==> src/rtl/dma_page_reader.sv <==
// Reads ring pages back via DMA: one 64 B control record, then the page. Every payload beat is checked against an incrementing pattern.
// Commands are held until ready; data ready is only high in the data states; one page is credited to gpu_read_count per ADVANCE cycle.
module dma_page_reader #(
  parameter int PAGE_SIZE = 2*1024*1024,
  parameter int CTRL_NUM  = 1024,
  parameter int TIMER_W   = 32
) (
  input  logic               clk,
  input  logic               rstn,
  output logic               axis_dma_read_cmd_valid,
  input  logic               axis_dma_read_cmd_ready,
  output logic [63:0]        axis_dma_read_cmd_address,
  output logic [31:0]        axis_dma_read_cmd_length,
  input  logic [511:0]       axis_dma_read_data_data,
  input  logic [63:0]        axis_dma_read_data_keep,
  input  logic               axis_dma_read_data_last,
  input  logic               axis_dma_read_data_valid,
  output logic               axis_dma_read_data_ready,
  input  logic [63:0]        transfer_base_addr,
  input  logic [31:0]        transfer_start_page,
  input  logic [31:0]        transfer_length,
  input  logic [31:0]        transfer_offset,
  input  logic [31:0]        work_page_size,
  input  logic               transfer_start,
  input  logic [31:0]        gpu_write_count,
  output logic [31:0]        gpu_read_count,
  output logic [31:0]        error_cnt,
  output logic [31:0]        error_index,
  output logic               len_error,
  output logic               busy,
  output logic [TIMER_W-1:0] rd_th_sum
);
  localparam int          PAGE_SHIFT = $clog2(PAGE_SIZE);
  localparam logic [31:0] PAGE_BYTES = 32'(PAGE_SIZE);
  localparam logic [63:0] PAGE_STEP  = 64'(PAGE_SIZE);
  localparam logic [31:0] CTRL_LAST  = 32'(CTRL_NUM - 1);

  typedef enum logic [3:0] {
    IDLE, START, WAIT_AVAIL, CTRL_CMD, CTRL_DATA, PAGE_CMD, PAGE_DATA, ADVANCE, DONE
  } state_t;

  state_t             state_q, state_d;
  logic               start_r_q, start_rr_q;
  logic [63:0]        start_addr_q, start_addr_d, page_addr_q, page_addr_d, ctrl_addr_q, ctrl_addr_d;
  logic [31:0]        remain_q, remain_d, page_idx_q, page_idx_d, ctrl_idx_q, ctrl_idx_d;
  logic [31:0]        rec_len_q, rec_len_d, beat_cnt_q, beat_cnt_d;
  logic [31:0]        gpu_read_count_q, gpu_read_count_d, error_cnt_q, error_cnt_d;
  logic [31:0]        error_index_q, error_index_d;
  logic               len_error_q, len_error_d, th_run_q, th_run_d;
  logic [TIMER_W-1:0] rd_th_sum_q, rd_th_sum_d;

  logic        start_edge;
  logic [63:0] start_calc;
  logic [31:0] rec_in, last_idx, remain_new;
  logic        unused_ok;

  assign start_edge = start_r_q & ~start_rr_q;
  assign start_calc = transfer_base_addr + ({32'd0, transfer_start_page} << PAGE_SHIFT);
  assign rec_in     = axis_dma_read_data_data[31:0];
  assign last_idx   = (rec_len_q >> 6) - 32'd1;
  assign unused_ok  = ^{axis_dma_read_data_keep, axis_dma_read_data_data[510:32]};

  always_comb begin
    state_d          = state_q;
    start_addr_d     = start_addr_q;
    page_addr_d      = page_addr_q;
    ctrl_addr_d      = ctrl_addr_q;
    remain_d         = remain_q;
    page_idx_d       = page_idx_q;
    ctrl_idx_d       = ctrl_idx_q;
    rec_len_d        = rec_len_q;
    beat_cnt_d       = beat_cnt_q;
    gpu_read_count_d = gpu_read_count_q;
    error_cnt_d      = error_cnt_q;
    error_index_d    = error_index_q;
    len_error_d      = len_error_q;
    th_run_d         = th_run_q;
    rd_th_sum_d      = rd_th_sum_q;
    remain_new       = '0;
    axis_dma_read_cmd_valid   = 1'b0;
    axis_dma_read_cmd_address = ctrl_addr_q;
    axis_dma_read_cmd_length  = 32'h40;
    axis_dma_read_data_ready  = 1'b0;

    // Throughput timer runs from the cycle after the first accepted command until DONE.
    if (th_run_q && state_q != DONE) rd_th_sum_d = rd_th_sum_q + 1'b1;
    if (axis_dma_read_cmd_valid && axis_dma_read_cmd_ready) th_run_d = 1'b1;

    case (state_q)
      IDLE: if (start_edge) begin
        state_d       = START;
        start_addr_d  = start_calc;
        page_addr_d   = start_calc;
        ctrl_addr_d   = transfer_base_addr;
        remain_d      = transfer_length;
        page_idx_d    = '0;
        ctrl_idx_d    = '0;
        error_cnt_d   = '0;
        error_index_d = '0;
        len_error_d   = 1'b0;
        rd_th_sum_d   = '0;
      end
      START: state_d = (remain_q == '0) ? DONE : WAIT_AVAIL;
      WAIT_AVAIL: if (gpu_write_count - gpu_read_count_q != '0) state_d = CTRL_CMD;
      CTRL_CMD: begin
        axis_dma_read_cmd_valid = 1'b1;
        if (axis_dma_read_cmd_ready) begin
          state_d  = CTRL_DATA;
          th_run_d = 1'b1;
        end
      end
      CTRL_DATA: begin
        axis_dma_read_data_ready = 1'b1;
        if (axis_dma_read_data_valid) begin
          rec_len_d = rec_in;
          if (!axis_dma_read_data_data[511] || rec_in == '0 || rec_in[5:0] != '0 ||
              rec_in > PAGE_BYTES || !axis_dma_read_data_last) begin
            len_error_d = 1'b1;
            state_d     = DONE;
          end else begin
            state_d = PAGE_CMD;
          end
        end
      end
      PAGE_CMD: begin
        axis_dma_read_cmd_valid   = 1'b1;
        axis_dma_read_cmd_address = page_addr_q;
        axis_dma_read_cmd_length  = rec_len_q;
        if (axis_dma_read_cmd_ready) begin
          state_d    = PAGE_DATA;
          beat_cnt_d = '0;
          th_run_d   = 1'b1;
        end
      end
      PAGE_DATA: begin
        axis_dma_read_data_ready = 1'b1;
        if (axis_dma_read_data_valid) begin
          if (rec_in != beat_cnt_q + transfer_offset) begin
            if (error_cnt_q != '1) error_cnt_d = error_cnt_q + 32'd1;
            if (error_cnt_q == '0) error_index_d = beat_cnt_q;
          end
          // Flags an early last as well as a missing last on the expected final beat.
          if (axis_dma_read_data_last != (beat_cnt_q == last_idx)) len_error_d = 1'b1;
          if (axis_dma_read_data_last) begin
            beat_cnt_d = '0;
            state_d    = ADVANCE;
          end else begin
            beat_cnt_d = beat_cnt_q + 32'd1;
          end
        end
      end
      ADVANCE: begin
        gpu_read_count_d = gpu_read_count_q + 32'd1;
        remain_new       = (remain_q > rec_len_q) ? remain_q - rec_len_q : '0;
        remain_d         = remain_new;
        if (page_idx_q + 32'd1 == work_page_size) begin
          page_idx_d  = '0;
          page_addr_d = start_addr_q;
        end else begin
          page_idx_d  = page_idx_q + 32'd1;
          page_addr_d = page_addr_q + PAGE_STEP;
        end
        if (ctrl_idx_q == CTRL_LAST) begin
          ctrl_idx_d  = '0;
          ctrl_addr_d = transfer_base_addr;
        end else begin
          ctrl_idx_d  = ctrl_idx_q + 32'd1;
          ctrl_addr_d = ctrl_addr_q + 64'd64;
        end
        state_d = (remain_new == '0) ? DONE : WAIT_AVAIL;
      end
      DONE: begin
        state_d  = IDLE;
        th_run_d = 1'b0;
      end
      default: state_d = IDLE;
    endcase
  end

  always_ff @(posedge clk) begin
    if (!rstn) begin
      state_q          <= IDLE;
      start_r_q        <= 1'b0;
      start_rr_q       <= 1'b0;
      start_addr_q     <= '0;
      page_addr_q      <= '0;
      ctrl_addr_q      <= '0;
      remain_q         <= '0;
      page_idx_q       <= '0;
      ctrl_idx_q       <= '0;
      rec_len_q        <= '0;
      beat_cnt_q       <= '0;
      gpu_read_count_q <= '0;
      error_cnt_q      <= '0;
      error_index_q    <= '0;
      len_error_q      <= 1'b0;
      th_run_q         <= 1'b0;
      rd_th_sum_q      <= '0;
    end else begin
      state_q          <= state_d;
      start_r_q        <= transfer_start;
      start_rr_q       <= start_r_q;
      start_addr_q     <= start_addr_d;
      page_addr_q      <= page_addr_d;
      ctrl_addr_q      <= ctrl_addr_d;
      remain_q         <= remain_d;
      page_idx_q       <= page_idx_d;
      ctrl_idx_q       <= ctrl_idx_d;
      rec_len_q        <= rec_len_d;
      beat_cnt_q       <= beat_cnt_d;
      gpu_read_count_q <= gpu_read_count_d;
      error_cnt_q      <= error_cnt_d;
      error_index_q    <= error_index_d;
      len_error_q      <= len_error_d;
      th_run_q         <= th_run_d;
      rd_th_sum_q      <= rd_th_sum_d;
    end
  end

  assign gpu_read_count = gpu_read_count_q;
  assign error_cnt      = error_cnt_q;
  assign error_index    = error_index_q;
  assign len_error      = len_error_q;
  assign busy           = (state_q != IDLE);
  assign rd_th_sum      = rd_th_sum_q;
endmodule

==> config.mk <==
export PLATFORM = ihp-sg13g2
export DESIGN_NAME = dma_page_reader
export DESIGN_NICKNAME = d
export VERILOG_FILES = /design/src/rtl/dma_page_reader.sv
export SDC_FILE = /design/constraint.sdc
export NUM_CORES = 2
export LEC_CHECK = 0
export BUFFER_PORTS_ARGS = -buffer_cell sg13g2_buf_2
export CAP_MARGIN = 20
export CORE_ASPECT_RATIO = 2
export CORE_MARGIN = 22
export CORE_UTILIZATION = 41
export CTS_CLUSTER_DIAMETER = 100
export DETAILED_ROUTE_END_ITERATION = 8
export PLACE_DENSITY = 0.66
export RECOVER_POWER = 25
export REMOVE_ABC_BUFFERS = 1
export SKIP_LAST_GASP = 1
export SLEW_MARGIN = 30
export SYNTH_ARGS = -nofsm -noshare
export SYNTH_HDL_FRONTEND = slang
export SYNTH_SLANG_ARGS = --single-unit
==> constraint.sdc <==
create_clock -name clk -period 7.08 [get_ports clk]
set_input_delay 0.708 -clock clk [delete_from_list [all_inputs] [get_ports clk]]
set_output_delay 0.708 -clock clk [all_outputs]
set_load 0.01 [all_outputs]
After elaboration in Yosys (flattened, before gate mapping)
Index checks and enable logic that the tools add are counted.

$add $sub $neg: 13. $lt $le $gt $ge: 2. Equal/unequal tests: 28. Multiplexer cells: 52. Bitwise logic cells: 2. Reductions and logical operators: 31.

Operator list (number): two-way mux 32 bit (18); case mux 32 bit (2 select lines) (6); two-way mux 64 bit (5); case mux 64 bit (2 select lines) (2); adder 32 x 1 -> 32 bit, second input constant (6); logical NOT 32 bit (4); adder 64 x 22 -> 64 bit, second input constant (1); adder 64 x 53 -> 64 bit (1); adder 64 x 7 -> 64 bit, second input constant (1); == test 32 bit (2); subtractor 32 bit (2); two-way mux 4 bit (10); adder 32 bit (1); == test 32 x 10 -> 1 bit, second input constant (1); greater-than comparator 32 x 22 -> 1 bit, second input constant (1); greater-than comparator 32 bit (1); inequality test 32 bit (1); inequality test 32 bit, second input constant (1); case mux 4 bit (8 select lines) (1); nonzero test 32 bit (1); subtractor 26 x 1 -> 27 bit, second input constant (1); inequality test 2 bit, second input constant (12); == test 4 x 3 -> 1 bit, second input constant (4); AND reduction 5 bit (2); other kinds (24) (43).

Flip-flop bits (word level): 488. Input bits: 806. Output and inout port bits: 228. Word-level logic and storage cells: 145.

Longest topological paths before layout
Depth after elaboration: 8. Gate-level depth with buffers: 21.

Worst setup path before layout
Ideal clock, no wire load.

Path type: input port to flip-flop. Start point: in transfer_offset[2]. End point: reg error_index_q[10] (netlist: error_index[10]). Setup time: 0.122 ns. Data arrival time: 2.840 ns. Required time: 6.958 ns. Setup slack: 4.118 ns. Stages on the path: 21. Cell sequence: buf_2 or2_1 buf_2 and2_1 a221oi_1 buf_4 o21ai_1 buf_2 nand3_1 a221oi_1 buf_2 nand2b_1 nand4_1 nor4_2 nand4_1 or4_1 buf_4 nand3_1 buf_8 buf_16 mux2_1.

Cells in the longest elaborated chain, start to end: 4.

RTL lines: start, declared (RTL line 22) `input logic [31:0] transfer_offset,`; adder 32 bit (RTL line 138) `if (rec_in != beat_cnt_q + transfer_offset) begin`; inequality test 32 bit (RTL line 138); inequality test 2 bit (no source line); AND reduction 5 bit (no source line); end signal, assigned (RTL line 213) `error_index_q <= error_index_d;`; end, declared (RTL line 48) `logic [31:0] error_index_q, error_index_d;`.

No other way between the ends. A chain may end at the register's enable or synchronous reset.

Worst setup path after layout
Start point: reg page_idx_q[15]. End point: reg page_addr_q[38].

Cells in the longest elaborated chain, start to end: 4.

RTL lines: start, declared (RTL line 45) `logic [31:0] remain_q, remain_d, page_idx_q, page_idx_d, ctrl_idx_q, ctrl_idx_d;`; start signal, assigned (RTL line 207) `page_idx_q <= page_idx_d;`; adder 32 x 1 -> 32 bit (RTL line 156) `if (page_idx_q + 32'd1 == work_page_size) begin`; == test 32 bit (RTL line 156); two-way mux 64 bit (RTL line 156); case mux 64 bit (2 select lines) (RTL line 89) `case (state_q)`; end signal, assigned (RTL line 204) `page_addr_q <= page_addr_d;`; end, declared (RTL line 44) `logic [63:0] start_addr_q, start_addr_d, page_addr_q, page_addr_d, ctrl_addr_q, ctrl_addr_d;`.

No other way between the ends.

==> impl_metrics.json <==
{
  "core-area_sq_um": 172000,
  "die_y_microns": 631,
  "max-cap-violations": 0,
  "holdBufCountCts": 0,
  "leakagePower_uw": 6.14,
  "cts_tree": "done",
  "place_area_sq_um": 74500,
  "critPathCaptureType": "flop",
  "drtAntennaViolNets": 0,
  "routedWlPerCell_microns": 32.1,
  "cts_max_level": 4,
  "start_util_pct": 41.2,
  "grt_pass1_wl_microns": 277000,
  "drv_fanout": 1,
  "critPathMostFrequentCell": "buf_1",
  "dr_wl_metal4_microns": 17200,
  "startpoint": "page_idx_q[15]$_SDFFE_PN0P_",
  "power_density_nw_per_um2": 113,
  "place_worst_setup_slack_ps": 2570,
  "antenna_found_initial": 0,
  "max-vdd-ir-drop_mv": 2.86,
  "yosysWarnings": 1,
  "cts_resized": 0,
  "path_class": "flop to flop",
  "n_tap_cell": 0,
  "syn_to_final_growth_pct": 10.2,
  "gp_congestion": 0.592,
  "synthCells": 5361,
  "path_max_fanout": 8,
  "grt_setup_unrepaired": "no",
  "path_clk_slew_ps": 30,
  "dieArea_sq_um": 213000,
  "rr_worst_depth": 15,
  "finalCritPeriodShare_pct": 61.6,
  "dr.pass1.iters": 5,
  "io-pin-count": 1034,
  "syn_area_sq_um": 70700,
  "num_vias": 39219,
  "nets": 6815,
  "grt_max_degree": 17,
  "fin_setup_tns_ps": 0,
  "ys_ff_latch": 488,
  "rows": 155,
  "metal2Wirelength_microns": 94600,
  "status": "complete, but fails checks",
  "worstMarginPinSlew_ps": 781,
  "setup_viol": 0,
  "fin_ws_ps": 2720,
  "start_kind": "flop",
  "via_per_inst": 6.52,
  "drt_wl_total_microns": 193000,
  "r2r-end": "page_addr_q[38]$_SDFFE_PN0P_",
  "cp_slowest_cell": "nand4_1",
  "drive_above_1_share_pct": 7.92,
  "antenna_cells": 0,
  "r2r_slack_ps": 2720,
  "cts_buffers": 79,
  "grt_pass1_vias": 35987,
  "hold_class": "flop to flop",
  "grt_overflow": 0,
  "hpwl_microns": 160000,
  "slew_headroom_pct": 68.8,
  "drc_errors": 0,
  "hold_violations": 0,
  "clk_latency_ps": 350,
  "mostFrequentLayoutCell": "nor2_1",
  "cts_root_buf": "buf_16",
  "violations": "max-fanout violations",
  "layout_min_cycle_time_ps": 4360,
  "postCtsSetupBuffers": 0,
  "cts_max_path_buffers": 3,
  "cp_data_required_time_ps": 7280,
  "wl_metal3_microns": 80900,
  "fmax_ghz": 0.229,
  "syn_area_per_cell_sq_um": 13.2,
  "max_stage_delay_ps": 670,
  "slew_viol_final": 0,
  "cp_cell_sequence": "nand3_1 -> nor3_1 -> and4_1 -> buf_1 -> and3_1 -> o21ai_1 -> mux2_1 -> nor4_1 -> nand4_1 -> nand2_1 -> buf_1 -> buf_1 -> a21oi_1 -> or2_1 -> a221oi_1",
  "dieWidth_microns": 338,
  "clock_sinks": 488,
  "yosysSeqAreaShare_pct": 33.8,
  "mostFrequentLayoutCells": "548 x nor2_1, 497 x o21ai_1, 488 x dfrbpq_1, 488 x tiehi, 479 x buf_1",
  "synth_cell_types": 40,
  "synth_top_flop_cell": "dfrbpq_1",
  "design_area_sq_um": 78000,
  "r2r-start": "page_idx_q[15]$_SDFFE_PN0P_",
  "io_buffers": 490,
  "crit_arrival_ps": 4560,
  "endpoint": "page_addr_q[38]$_SDFFE_PN0P_",
  "drt_iter0_markers": 3132,
  "gr-usage-all-layers_pct": 11.5,
  "fin_skew_ps": 13.8
}
-- power by group --
group | internal [uW] | total, uW | switching, uW
sequential | 4080 | 4250 | 166
combinational | 731 | 1910 | 1180
clock | 1680 | 2620 | 926
total | 6500 | 8780 | 2280
-- through the flow --
stage	utilization (%)	hold WS, ps	total power, uW	std cells
2_1_floorplan	-	255	5550	5091
3_3_place_gp	43.3	264	6140	5928
3_5_place_dp	43.3	266	6170	5928
4_1_cts	45.5	272	8780	6012
5_1_grt	45.4	279	9130	6012
6_report	45.4	274	8780	6012
-- critical path: cells and delay by family (launching register included) --
family / cells / cell delay (ps)
simple gates: 8 / 2790
mux: 1 / 120
flops: 1 / 240
buf+inv: 3 / 740
compound gates: 3 / 290
-- per-layer routing --
metal	track usage [%]	share of wire (%)	vias to the layer above
Metal5	0	0.068	-
Metal3	16.7	42	1933
Metal1	-	-	19230
Metal4	1.23	8.9	39
Metal2	29.3	49	18017
-- cell usage after synthesis, types with 56 or more instances --
library cell / instances / share of area, %
xnor2_1: 230 / 4.7
and2_1: 163 / 2.1
nor4_1: 95 / 1.5
o21ai_1: 497 / 6.4
a21o_1: 93 / 1.7
or2_1: 58 / 0.74
nand2_1: 477 / 4.9
a22oi_1: 100 / 1.5
and3_1: 56 / 1.0
nor2b_1: 95 / 1.2
a221oi_1: 105 / 2.2
nand2b_1: 142 / 1.8
a21oi_1: 435 / 5.6
mux2_1: 111 / 2.8
nor3_1: 153 / 2.0
inv_1: 216 / 1.7
nor2_1: 548 / 5.6
nand3_1: 161 / 2.1
nand4_1: 105 / 1.6
dfrbpq_1: 488 / 34
buf_2: 127 / 1.6
xor2_1: 116 / 2.4
buf_1: 539 / 5.5
buf_4: 59 / 1.2
-- how the worst min path moves through the flow --
stage                            end            startpoint  slack [ps]  depth (start not counted)
2_1_floorplan  start_rr_q$_SDFF_PN0_  start_r_q$_SDFF_PN0_         250                          1
6_report       start_rr_q$_SDFF_PN0_  start_r_q$_SDFF_PN0_         270                          1
5_1_grt        start_rr_q$_SDFF_PN0_  start_r_q$_SDFF_PN0_         280                          1
3_5_place_dp   start_rr_q$_SDFF_PN0_  start_r_q$_SDFF_PN0_         270                          1
4_1_cts        start_rr_q$_SDFF_PN0_  start_r_q$_SDFF_PN0_         270                          1
3_3_place_gp   start_rr_q$_SDFF_PN0_  start_r_q$_SDFF_PN0_         260                          1
-- registers in the layout, summed over array words and instances, names as in the netlist --
register,flops
ctrl_idx_q,32
th_run_q,1
start_r_q,1
gpu_read_count,32
rec_len_q,32
page_addr_q,64
error_index,32
rd_th_sum,32
remain_q,32
start_rr_q,1
ctrl_addr_q,64
state_q,4
page_idx_q,32
start_addr_q,64
len_error,1
error_cnt,32
beat_cnt_q,32
-- layout make-up --
type                            count  area [sq um]
Fill cell                       10790         93900
Multi-Input combinational cell   3899         38900
Sequential cell                   488         23900
Timing Repair Buffer              837          6720
Clock buffer                       82          3720
Tie cell                          488          3540
Inverter                          216          1180
Clock inverter                      2          10.9
-- cell families (layout without fill, tap and decap cells) --
kind of cell	count (synthesis)	count (layout)	synth area share, %
flops	488	488	33.8
simple gates	2210	2210	27.6
mux	112	112	2.90
buf+inv	973	1137	11.2
other cells	1	488	0.0103
compound gates	1231	1231	17.3
xor+xnor	346	346	7.10
(Power assumes the default switching activity.)
